### src/rtl/fpu_pkg.sv
// Shared types and constants for the 16-bit signed integer to IEEE-754 single converter.
package fpu_pkg;

  localparam int INT_W      = 16;
  localparam int EXP_W      = 8;
  localparam int MANT_W     = 23;
  localparam int FLOAT_BIAS = 127;

  // Exponent of a magnitude whose MSB sits at bit INT_W-1, before any normalising shift.
  localparam logic [EXP_W-1:0] EXP_INIT = EXP_W'(INT_W - 1 + FLOAT_BIAS);

  typedef enum logic [1:0] {
    IDLE,
    NORM,
    DONE
  } state_t;

  typedef struct packed {
    logic              sign;
    logic [EXP_W-1:0]  exp;
    logic [MANT_W-1:0] mant;
  } float_t;

  // |v| as unsigned; the most negative input wraps to 0x8000, which is the correct magnitude.
  function automatic logic [INT_W-1:0] int_magnitude(input logic signed [INT_W-1:0] v);
    logic [INT_W-1:0] u;
    u = v;
    return v[INT_W-1] ? (~u + 1'b1) : u;
  endfunction

endpackage

### src/rtl/float_norm_stage.sv
// Magnitude/exponent normalisation registers; shifts mag left until its MSB is set.
// I2F_FAST_NORM_EN: shift by 4 whenever the top nibble of mag is zero.
module float_norm_stage
  import fpu_pkg::*;
(
  input  logic                    clk,
  input  logic                    reset,
  input  logic                    load,
  input  logic                    step,
  input  logic signed [INT_W-1:0] in_int,
  output logic                    sign,
  output logic [INT_W-1:0]        mag,
  output logic [EXP_W-1:0]        exp,
  output logic                    norm_done
);

  logic [2:0] shamt;

  assign norm_done = mag[INT_W-1];

  always_comb begin
    shamt = 3'd1;
`ifdef I2F_FAST_NORM_EN
    if (mag[INT_W-1 -: 4] == 4'd0) shamt = 3'd4;
`endif
  end

  always_ff @(posedge clk) begin
    if (reset) begin
      sign <= 1'b0;
      mag  <= '0;
      exp  <= '0;
    end else if (load) begin
      sign <= in_int[INT_W-1];
      mag  <= int_magnitude(in_int);
      exp  <= EXP_INIT;
    end else if (step && !norm_done) begin
      mag  <= mag << shamt;
      exp  <= exp - EXP_W'(shamt);
    end
  end

endmodule

### src/rtl/signed_int_to_float.sv
// Multi-cycle exact conversion of a 16-bit signed integer to IEEE-754 single with valid/ready handshake.
// Optional macro I2F_FAST_NORM_EN speeds up normalisation (results unchanged).
module signed_int_to_float
  import fpu_pkg::*;
(
  input  logic                    clk,
  input  logic                    reset,
  input  logic                    in_valid,
  output logic                    in_ready,
  input  logic signed [INT_W-1:0] in_int,
  output logic                    out_valid,
  input  logic                    out_ready,
  output logic [31:0]             out_float
);

  state_t           state_q, state_d;
  float_t           result_q;
  logic             accept;
  logic             sign;
  logic [INT_W-1:0] mag;
  logic [EXP_W-1:0] exp;
  logic             norm_done;

  assign in_ready  = (state_q == IDLE) && !reset;
  assign accept    = in_valid && in_ready;
  assign out_valid = (state_q == DONE);
  assign out_float = result_q;

  float_norm_stage u_norm (
    .clk       (clk),
    .reset     (reset),
    .load      (accept),
    .step      (state_q == NORM),
    .in_int    (in_int),
    .sign      (sign),
    .mag       (mag),
    .exp       (exp),
    .norm_done (norm_done)
  );

  always_comb begin
    state_d = state_q;
    case (state_q)
      IDLE: if (accept) state_d = (in_int == '0) ? DONE : NORM;
      NORM: if (norm_done) state_d = DONE;
      DONE: if (out_ready) state_d = IDLE;
      default: state_d = IDLE;
    endcase
  end

  always_ff @(posedge clk) begin
    if (reset) state_q <= IDLE;
    else       state_q <= state_d;
  end

  // Hidden leading one is dropped; low mantissa bits are always zero for a 16-bit source.
  always_ff @(posedge clk) begin
    if (reset || accept) begin
      result_q <= '0;
    end else if (state_q == NORM && norm_done) begin
      result_q <= '{sign: sign, exp: exp,
                    mant: {mag[INT_W-2:0], {(MANT_W-INT_W+1){1'b0}}}};
    end
  end

endmodule

### config.mk
export PLATFORM = ihp-sg13g2
export DESIGN_NAME = signed_int_to_float
export DESIGN_NICKNAME = d
export VERILOG_FILES = /design/src/rtl/fpu_pkg.sv /design/src/rtl/float_norm_stage.sv /design/src/rtl/signed_int_to_float.sv
export SDC_FILE = /design/constraint.sdc
export NUM_CORES = 1
export LEC_CHECK = 0
export ABC_AREA = 1
export BUFFER_PORTS_ARGS = -buffer_cell sg13g2_buf_2
export CORE_MARGIN = 20
export CORE_UTILIZATION = 55
export CTS_CLUSTER_SIZE = 5
export DETAILED_ROUTE_END_ITERATION = 12
export PLACE_DENSITY_LB_ADDON = 0.1
export SLEW_MARGIN = 0
export SYNTH_ARGS = -nofsm -noshare
export SYNTH_HDL_FRONTEND = slang
export SYNTH_SLANG_ARGS = --single-unit
### constraint.sdc
create_clock -name clk -period 2.1 [get_ports clk]
set_clock_uncertainty 0.1 [all_clocks]
set_input_delay 0.105 -clock clk [delete_from_list [all_inputs] [get_ports clk]]
set_output_delay 0.105 -clock clk [all_outputs]
set_load 0.005 [all_outputs]
==> flow_summary.rst, run 1 <==
.. list-table::
   :header-rows: 1

   * - Metric
     - Value
   * - Net count of the finished layout
     - 452
   * - Number of buffers inserted by port buffering
     - 45
   * - Number of library cell types mapped by synthesis
     - 24
   * - Dominant cell type by area after synthesis
     - sg13g2_dfrbpq_1
   * - Min Clock Period, post-route
     - 1.78 ns
   * - Least setup slack across all paths after layout
     - ~0.32 ns
   * - Vias after detailed routing
     - between 2000 and 2500
   * - Largest stage delay on the critical path
     - ~0.36 ns
   * - Most frequently used cell type in the post-synthesis netlist
     - sg13g2_nand2_1
   * - Final weighted congestion in routability-driven placement
     - 0.521
   * - Total die area
     - about 18000 sq um
   * - Total wire length after detailed routing
     - 8520 um
   * - Top-area cell type share of the netlist area
     - 52.1%
   * - Global route total overflow
     - 0
   * - Largest family of logic cells by synthesized area
     - simple AND/OR/NAND/NOR gates
   * - Part of the Yosys area used for sequential elements
     - between 50% and 60%
   * - Leakage power total
     - between 150 and 200 nW
   * - Crit path capture type
     - flop
   * - Total core area
     - 8100 sq um
   * - Number of antenna violations at the first check in global routing
     - 0
   * - Clock tree from TritonCTS
     - built
   * - DR pass1 iterations
     - 4
   * - CP startpoint kind
     - primary input
   * - Number of register bits inferred by synthesis
     - 51
   * - Height of the die
     - around 130 um
   * - Minimum setup slack after placement
     - between 0.4 and 0.5 ns
   * - Critical R2R Launch
     - state_q[0]
   * - Mapped Cells
     - 318
   * - Number of rows in the core area
     - 23
   * - Cell with the biggest individual delay on the critical path
     - sg13g2_dlygate4sd3_1
   * - Final cell count without fillers
     - approximately 440
   * - Final routed wire length divided by cell count
     - between 15 and 20 um
   * - Clock sink total
     - about 50
   * - Cts bufs inserted
     - 9
   * - Crit path arrival time
     - roughly 1.8 ns
   * - Reg clk slew, reported paths
     - 0.05 ns
   * - Worst min-delay path class
     - primary input to flop
   * - Synthesized area
     - between 4000 and 5000 sq um
   * - Maximum count of clock buffers along a single path
     - 2
   * - Inst Count DP
     - 419
   * - Critical path class
     - primary input to flop
   * - Largest driver fanout on the critical path
     - 3
   * - Layout overhead on the synthesized area
     - 20.9%
   * - Fraction of layout instances using a drive strength above 1
     - between 15 and 20%
   * - Number of well taps
     - 0
   * - Number of cells on the worst reg-to-reg path
     - 18
   * - Vias in the first global route
     - roughly 2300
   * - Hold Path Origin
     - in_int[15]
   * - DIE WIDTH
     - between 100 and 150 um
   * - Commonest cells in the synthesized netlist
     - 84 x sg13g2_nand2_1, 51 x sg13g2_dfrbpq_1, 47 x sg13g2_a21oi_1
   * - PD cells
     - 328 nW/um^2
   * - Mux contribution to synthesized area
     - 0%
   * - Deepest level of the CTS H-tree
     - 3
   * - Number of max-fanout violations in the final report
     - 0
   * - Slack of the worst reg-to-reg path
     - approximately 0.52 ns
   * - Slew at the pin with the worst max-slew slack
     - roughly 0.22 ns
   * - Hold Violations, Final
     - 0
   * - Most area-consuming cells after synthesis
     - sg13g2_dfrbpq_1 52%, sg13g2_nand2_1 13%, sg13g2_a21oi_1 8.9%
   * - First-pass GRT wire length
     - 13600 um
   * - Post-DRT Antenna Nets
     - 0
   * - Setup repair bufs after CTS
     - 0
   * - Period utilization
     - 84.7%
   * - Parity-gate share of the synthesized area counting xor and xnor cells
     - 3.94%
   * - Run status
     - finished clean
   * - Ports placed on the boundary
     - 54
   * - Slew Viols, Final
     - 0
   * - Worst slew margin
     - 91.2%
   * - Initial cell density of the core
     - between 50% and 60%
   * - Compound-Gate Fraction of Synth Area
     - 17.2%
   * - Number of buffer and inverter stages on the critical path
     - 3
   * - Average instance area after synthesis
     - 15.1 sq um
   * - DRT iter0 DRCs
     - 115
   * - Simple-gate share of the synthesized area
     - 20.0%
   * - Number of setup violations in the final report
     - 0
   * - Clk root buf
     - sg13g2_buf_4
   * - Ys flop type
     - sg13g2_dfrbpq_1
   * - DRC violation count after routing
     - 0
   * - Total track usage
     - 6.93%
   * - Aggregate negative setup slack
     - 0 ns
   * - Max-cap violation count
     - 0
   * - RSZ-0062 raised after global routing
     - false
   * - Maximum VDD drop
     - 3.20 mV
   * - Crit Reg-Reg Endpoint
     - u_norm.exp[7]
   * - Critical path, cell by cell
     - dlygate4sd3_1 > buf_2 > nor2_1 > nand4_1 > nor3_2 > nand4_1 > nor3_2 > nand2_1 > inv_1 > nand3_1 > a221oi_1
   * - Worst-Skew Late Latency
     - 0.23 ns
   * - Worst hold endpoint
     - u_norm.sign
   * - Dpl hpwl
     - slightly below 7000 um
   * - Antenna diode count
     - 0
   * - Pin count of the biggest net entering global routing
     - 9
   * - Critical path data required time
     - ~2.1 ns
   * - DR vias/cell
     - a little over 5
   * - Highest Clock Rate
     - approximately 0.56 GHz
   * - Worst Hold Path Cells
     - 3
   * - Synth warn
     - 1
   * - CP top delay family
     - simple AND/OR/NAND/NOR gates
-- timing repair --
item,in CTS,in global routing
resized for setup,0,0
hold endpoints to repair,4,0
hold buffers,2,0
endpoints found under the setup margin,0,0
-- worst min-delay path: stages --
cell            delay [ns]
sg13g2_buf_2          0.09
sg13g2_nand2_1        0.08
sg13g2_o21ai_1        0.05
-- layout make-up --
class	instances	area (sq um)
clock buffers	9	131
fillers	400	2300
clock inverters	5	27.2
inverters	23	132
multi-input cells	218	1970
tie cells	59	428
flip-flops and latches	51	2500
repair buffers	70	608
-- stage by stage --
step / hold slack [ns] / power, mW / instance area (sq um) / util, %
finish: 0.0284 / 1.90 / 5800 / 71.6
global placement: 0.189 / 1.54 / 5600 / 69.2
global route: 0.0125 / 1.97 / 5800 / 71.6
detailed placement: 0.192 / 1.55 / 5600 / 69.2
floorplan: 0.133 / 1.50 / 5210 / -
CTS: 0.0240 / 1.91 / 5800 / 71.6
-- worst max-delay path by stage --
stage,from,endpoint,slack (ns),cells after the start
final,in_int[0],state_q[1],0.32,11
after global routing,in_int[0],state_q[1],0.20,11
after CTS,in_int[0],state_q[1],0.33,11
after detailed placement,in_int[1],state_q[1],0.46,10
after global placement,in_int[1],state_q[1],0.49,10
after floorplan,state_q[0],u_norm.exp[7],0.65,18
-- report_power, final --
group | switching, mW | internal (mW)
sequential | 0.0216 | 1.36
clock | 0.206 | 0.165
combinational | 0.0936 | 0.0593
total | 0.321 | 1.58
-- cells in the final DEF, fill, tap and decap left out --
cell,netlist,routed
sg13g2_nand3_1,4,4
sg13g2_tielo,1,8
sg13g2_a22oi_1,2,2
sg13g2_nor2_2,6,6
sg13g2_nor3_1,2,2
sg13g2_dfrbpq_1,51,51
sg13g2_nor2b_1,2,2
sg13g2_inv_1,19,24
sg13g2_a221oi_1,1,1
sg13g2_tiehi,1,51
sg13g2_a21oi_1,47,47
sg13g2_nor2_1,15,15
sg13g2_buf_1,23,23
sg13g2_a21o_1,14,14
sg13g2_buf_2,1,45
sg13g2_nand2b_1,1,1
sg13g2_nand2b_2,1,1
sg13g2_nor3_2,3,3
sg13g2_inv_2,4,4
sg13g2_buf_4,0,9
sg13g2_nand4_1,2,2
sg13g2_o21ai_1,20,20
sg13g2_xnor2_1,13,13
sg13g2_or2_1,1,1
sg13g2_dlygate4sd3_1,0,2
sg13g2_nand2_1,84,84
-- logic make-up (layout without fill, tap and decap cells) --
family          count (synthesis)  after routing
other cells                     2             59
xor+xnor                       13             13
compound gates                 84             84
simple gates                  121            121
buf+inv                        47            107
flops                          51             51
-- layer usage --
layer / GRT usage (%) / wire length, um / vias to the layer above / part of all wire, %
Metal1: - / - / 1240 / -
Metal2: 16.6 / 4220 / 968 / 50
Metal3: 11.5 / 4100 / 33 / 48
Metal4: 0.187 / 192 / 0 / 2.3
Metal5: 0 / 0 / - / 0
-- state kept, by name, indices dropped and copies added, names as in the netlist --
signal       flops
out_float       24
state_q          2
u_norm.exp       8
u_norm.mag      16
u_norm.sign      1
Power figures use the tool's default switching activity.
==> run 2, diff against run 1 <==
Clock period 2.1 ns to 1.8 ns, I/O delays scaled along.
==> run 2 against run 1 <==
Against the previous run:
- via count fell by 2.0%
- wire length rose by 0.60%
- non-clock buffer count rose by 4
- combinational power rose by 18%
- clock power rose by 17%
- first-iteration DRC count fell by 13%
- global-route usage fell by 0.11 points
- worst hold slack improved by 0.0044 ns
- sequential share of layout area fell by 0.31 points
- power rose by 17%
- critical path type unchanged
- die area did not move
==> flow_summary.rst, run 2 (same netlist as run 1, synthesis figures left out) <==
.. list-table::
   :header-rows: 1

   * - Metric
     - Value
   * - Metal4 demand-to-capacity share in global routing
     - 0%
   * - Number of antenna violations at the first check in global routing
     - 0
   * - Metal2 demand-to-capacity share in global routing
     - 16.5%
   * - Worst-Skew Late Latency
     - between 0.2 and 0.25 ns
   * - Filler cell count
     - about 400
   * - Fraction of layout instances using a drive strength above 1
     - 15.9%
   * - Critical path class
     - primary input to flop
   * - Switching pwr
     - 0.376 mW
   * - Crit Reg-Reg Endpoint
     - u_norm.exp[7]
   * - DRC violation count after routing
     - 0
   * - Run status
     - finished clean
   * - Dpl hpwl
     - between 6000 and 7000 um
   * - Post-DRT Antenna Nets
     - 0
   * - Final routed wire length divided by cell count
     - 19.5 um
   * - Number of cells on the worst reg-to-reg path
     - 18
   * - Crit path capture type
     - flop
   * - Number of buffer and inverter stages on the critical path
     - 3
   * - Busiest grt layer
     - Metal2
   * - Antenna diode count
     - 0
   * - CP top delay family
     - simple AND/OR/NAND/NOR gates
   * - Reg clk slew, reported paths
     - ~0.050 ns
   * - Metal3 Usage GRT
     - a little under an eighth
   * - Max-cap violation count
     - 0
   * - Crit path arrival time
     - 1.72 ns
   * - Cell with the biggest individual delay on the critical path
     - sg13g2_dlygate4sd3_1
   * - Minimum setup slack after placement
     - ~0.18 ns
   * - Flip-flop count of the largest register after layout
     - 24
   * - Vias after detailed routing
     - 2197
   * - Least setup slack across all paths after layout
     - 0.0806 ns
   * - Slack of the worst reg-to-reg path
     - approximately 0.25 ns
   * - Post-CTS sizing
     - 0
   * - Design internal power
     - 1.85 mW
   * - Min Clock Period, post-route
     - roughly 1.7 ns
   * - Hold Violations, Final
     - 0
   * - Number of buffers inserted by port buffering
     - 45
   * - Most frequent standard cell in the layout excluding fill and tap cells
     - sg13g2_nand2_1
   * - DRT iter0 DRCs
     - 100
   * - Height of the die
     - approximately 130 um
   * - Worst Hold Path Cells
     - 4
   * - Vias in the first global route
     - approximately 2300
   * - Worst Hold Slack
     - around 0.033 ns
   * - Critical path data required time
     - roughly 1.8 ns
   * - Clk root buf
     - sg13g2_buf_4
   * - Largest stage delay on the critical path
     - around 0.36 ns
   * - Period utilization
     - 95.5%
   * - Deepest level of the CTS H-tree
     - 3
   * - Maximum count of clock buffers along a single path
     - 2
   * - Layout overhead on the synthesized area
     - 21.8%
   * - Total track usage
     - between 6 and 7%
   * - Total die area
     - between 15000 and 20000 sq um
   * - Leading cell types in the layout, fill and taps excluded
     - 84 x sg13g2_nand2_1, 51 x sg13g2_dfrbpq_1, 51 x sg13g2_tiehi
   * - Leakage power total
     - 164 nW
   * - Inst Count DP
     - 419
   * - Logic pwr share
     - slightly above 8%
   * - Total wire length after detailed routing
     - 8570 um
   * - Net count of the finished layout
     - ~460
   * - Number of well taps
     - 0
   * - Critical R2R Launch
     - state_q[0]
   * - Initial cell density of the core
     - approximately 59%
   * - Slew Viols, Final
     - 0
   * - Worst hold endpoint
     - state_q[1]
   * - Switching Share
     - between 10% and 20%
   * - Number of setup violations in the final report
     - 0
   * - Global route total overflow
     - 0
   * - Cts bufs inserted
     - 9
   * - DR vias/cell
     - 5.00
   * - Critical path, cell by cell
     - dlygate4sd3_1 > buf_2 > nor2_1 > nand4_1 > nor3_2 > nand4_1 > buf_2 > nor3_2 > nand3_1 > nand2_1 > nand2_1 > nand3_1 > nand2_1 > a21oi_1
   * - Clock sink total
     - 51
   * - PD cells
     - ~380 nW/um^2
   * - Highest Clock Rate
     - approximately 0.58 GHz
   * - Layout Utilization
     - between 70% and 80%
   * - Largest driver fanout on the critical path
     - 3
   * - Aggregate negative setup slack
     - 0 ns
   * - Final cell count without fillers
     - around 440
   * - DIE WIDTH
     - around 130 um
   * - Pin count of the biggest net entering global routing
     - 9
   * - Total core area
     - approximately 8000 sq um
   * - CP startpoint kind
     - primary input
   * - Most used cell, CP
     - sg13g2_nand2_1
   * - First-pass GRT wire length
     - roughly 14000 um
   * - Hold Path Origin
     - in_int[14]
   * - Worst slew margin
     - roughly 90%
   * - Clock share of power
     - between 10% and 20%
   * - DR pass1 iterations
     - 4
   * - Number of rows in the core area
     - 23
   * - Final weighted congestion in routability-driven placement
     - 0.519
   * - Ports placed on the boundary
     - 54
   * - Maximum VDD drop
     - between 5 and 6 mV
   * - Clock tree from TritonCTS
     - built
   * - Number of max-fanout violations in the final report
     - 0
   * - Worst min-delay path class
     - primary input to flop
   * - Sequential share of power
     - ~72%
   * - Slew at the pin with the worst max-slew slack
     - 0.226 ns
run 2: worst max path at each step:
| stage | end | from | depth (start not counted) | slack, ns |
|---|---|---|---|---|
| 5_1_grt | u_norm.mag[14] | in_int[0] | 14 | -0.02 |
| 3_5_place_dp | state_q[1] | in_int[1] | 10 | 0.18 |
| 3_3_place_gp | u_norm.mag[13] | in_int[1] | 11 | 0.26 |
| 6_report | u_norm.mag[14] | in_int[0] | 14 | 0.08 |
| 2_1_floorplan | u_norm.exp[7] | state_q[0] | 18 | 0.35 |
| 4_1_cts | state_q[1] | in_int[0] | 11 | 0.04 |
run 2: timing repair:
item	4_1_cts	5_1_grt
setup buffers	0	3
hold endpoints to repair	4	1
endpoints found under the setup margin	0	4
hold buffers	2	1
run 2: final cells by class:
| cell class | count | area [sq um] | area share, % |
|---|---|---|---|
| sequential | 51 | 2500 | 42.8 |
| multi-input combinational | 218 | 1970 | 33.8 |
| timing repair buffer | 74 | 650 | 11.1 |
| tie | 59 | 428 | 7.34 |
| inverter | 23 | 132 | 2.27 |
| clock buffer | 9 | 131 | 2.24 |
| clock inverter | 5 | 27.2 | 0.466 |
run 2: layer usage:
layer	wire, um	share of wire, %	vias to the layer above
Metal5	2	0.023	-
Metal4	93	1.1	2
Metal3	4040	47	23
Metal2	4440	52	927
Metal1	-	-	1245
run 2: worst register-to-register path, stage by stage (launching register included):
cell	delay [ns]
sg13g2_dfrbpq_1	0.22
sg13g2_inv_2	0.05
sg13g2_nor3_2	0.15
sg13g2_nand2b_2	0.10
sg13g2_nor2_2	0.08
sg13g2_inv_2	0.04
sg13g2_nor2_2	0.06
sg13g2_inv_1	0.06
sg13g2_nor2_2	0.07
sg13g2_inv_2	0.04
sg13g2_nor2_2	0.04
sg13g2_inv_1	0.06
sg13g2_nor2_2	0.06
sg13g2_inv_2	0.04
sg13g2_nor2_2	0.04
sg13g2_inv_1	0.05
sg13g2_o21ai_1	0.08
sg13g2_a21oi_1	0.04
sg13g2_nor2_1	0.05
run 2: through the flow:
step / total power [mW] / cell area [sq um]
after floorplan: 1.75 / 5210
after global placement: 1.80 / 5610
after detailed placement: 1.80 / 5610
after CTS: 2.23 / 5800
after global routing: 2.30 / 5840
final: 2.22 / 5840
run 2: power groups by stage:
stage,combinational (mW),sequential (mW),clock (mW)
2_1_floorplan,0.127,1.62,0
3_3_place_gp,0.170,1.63,0
3_5_place_dp,0.174,1.63,0
4_1_cts,0.177,1.61,0.449
5_1_grt,0.205,1.61,0.488
6_report,0.181,1.61,0.434
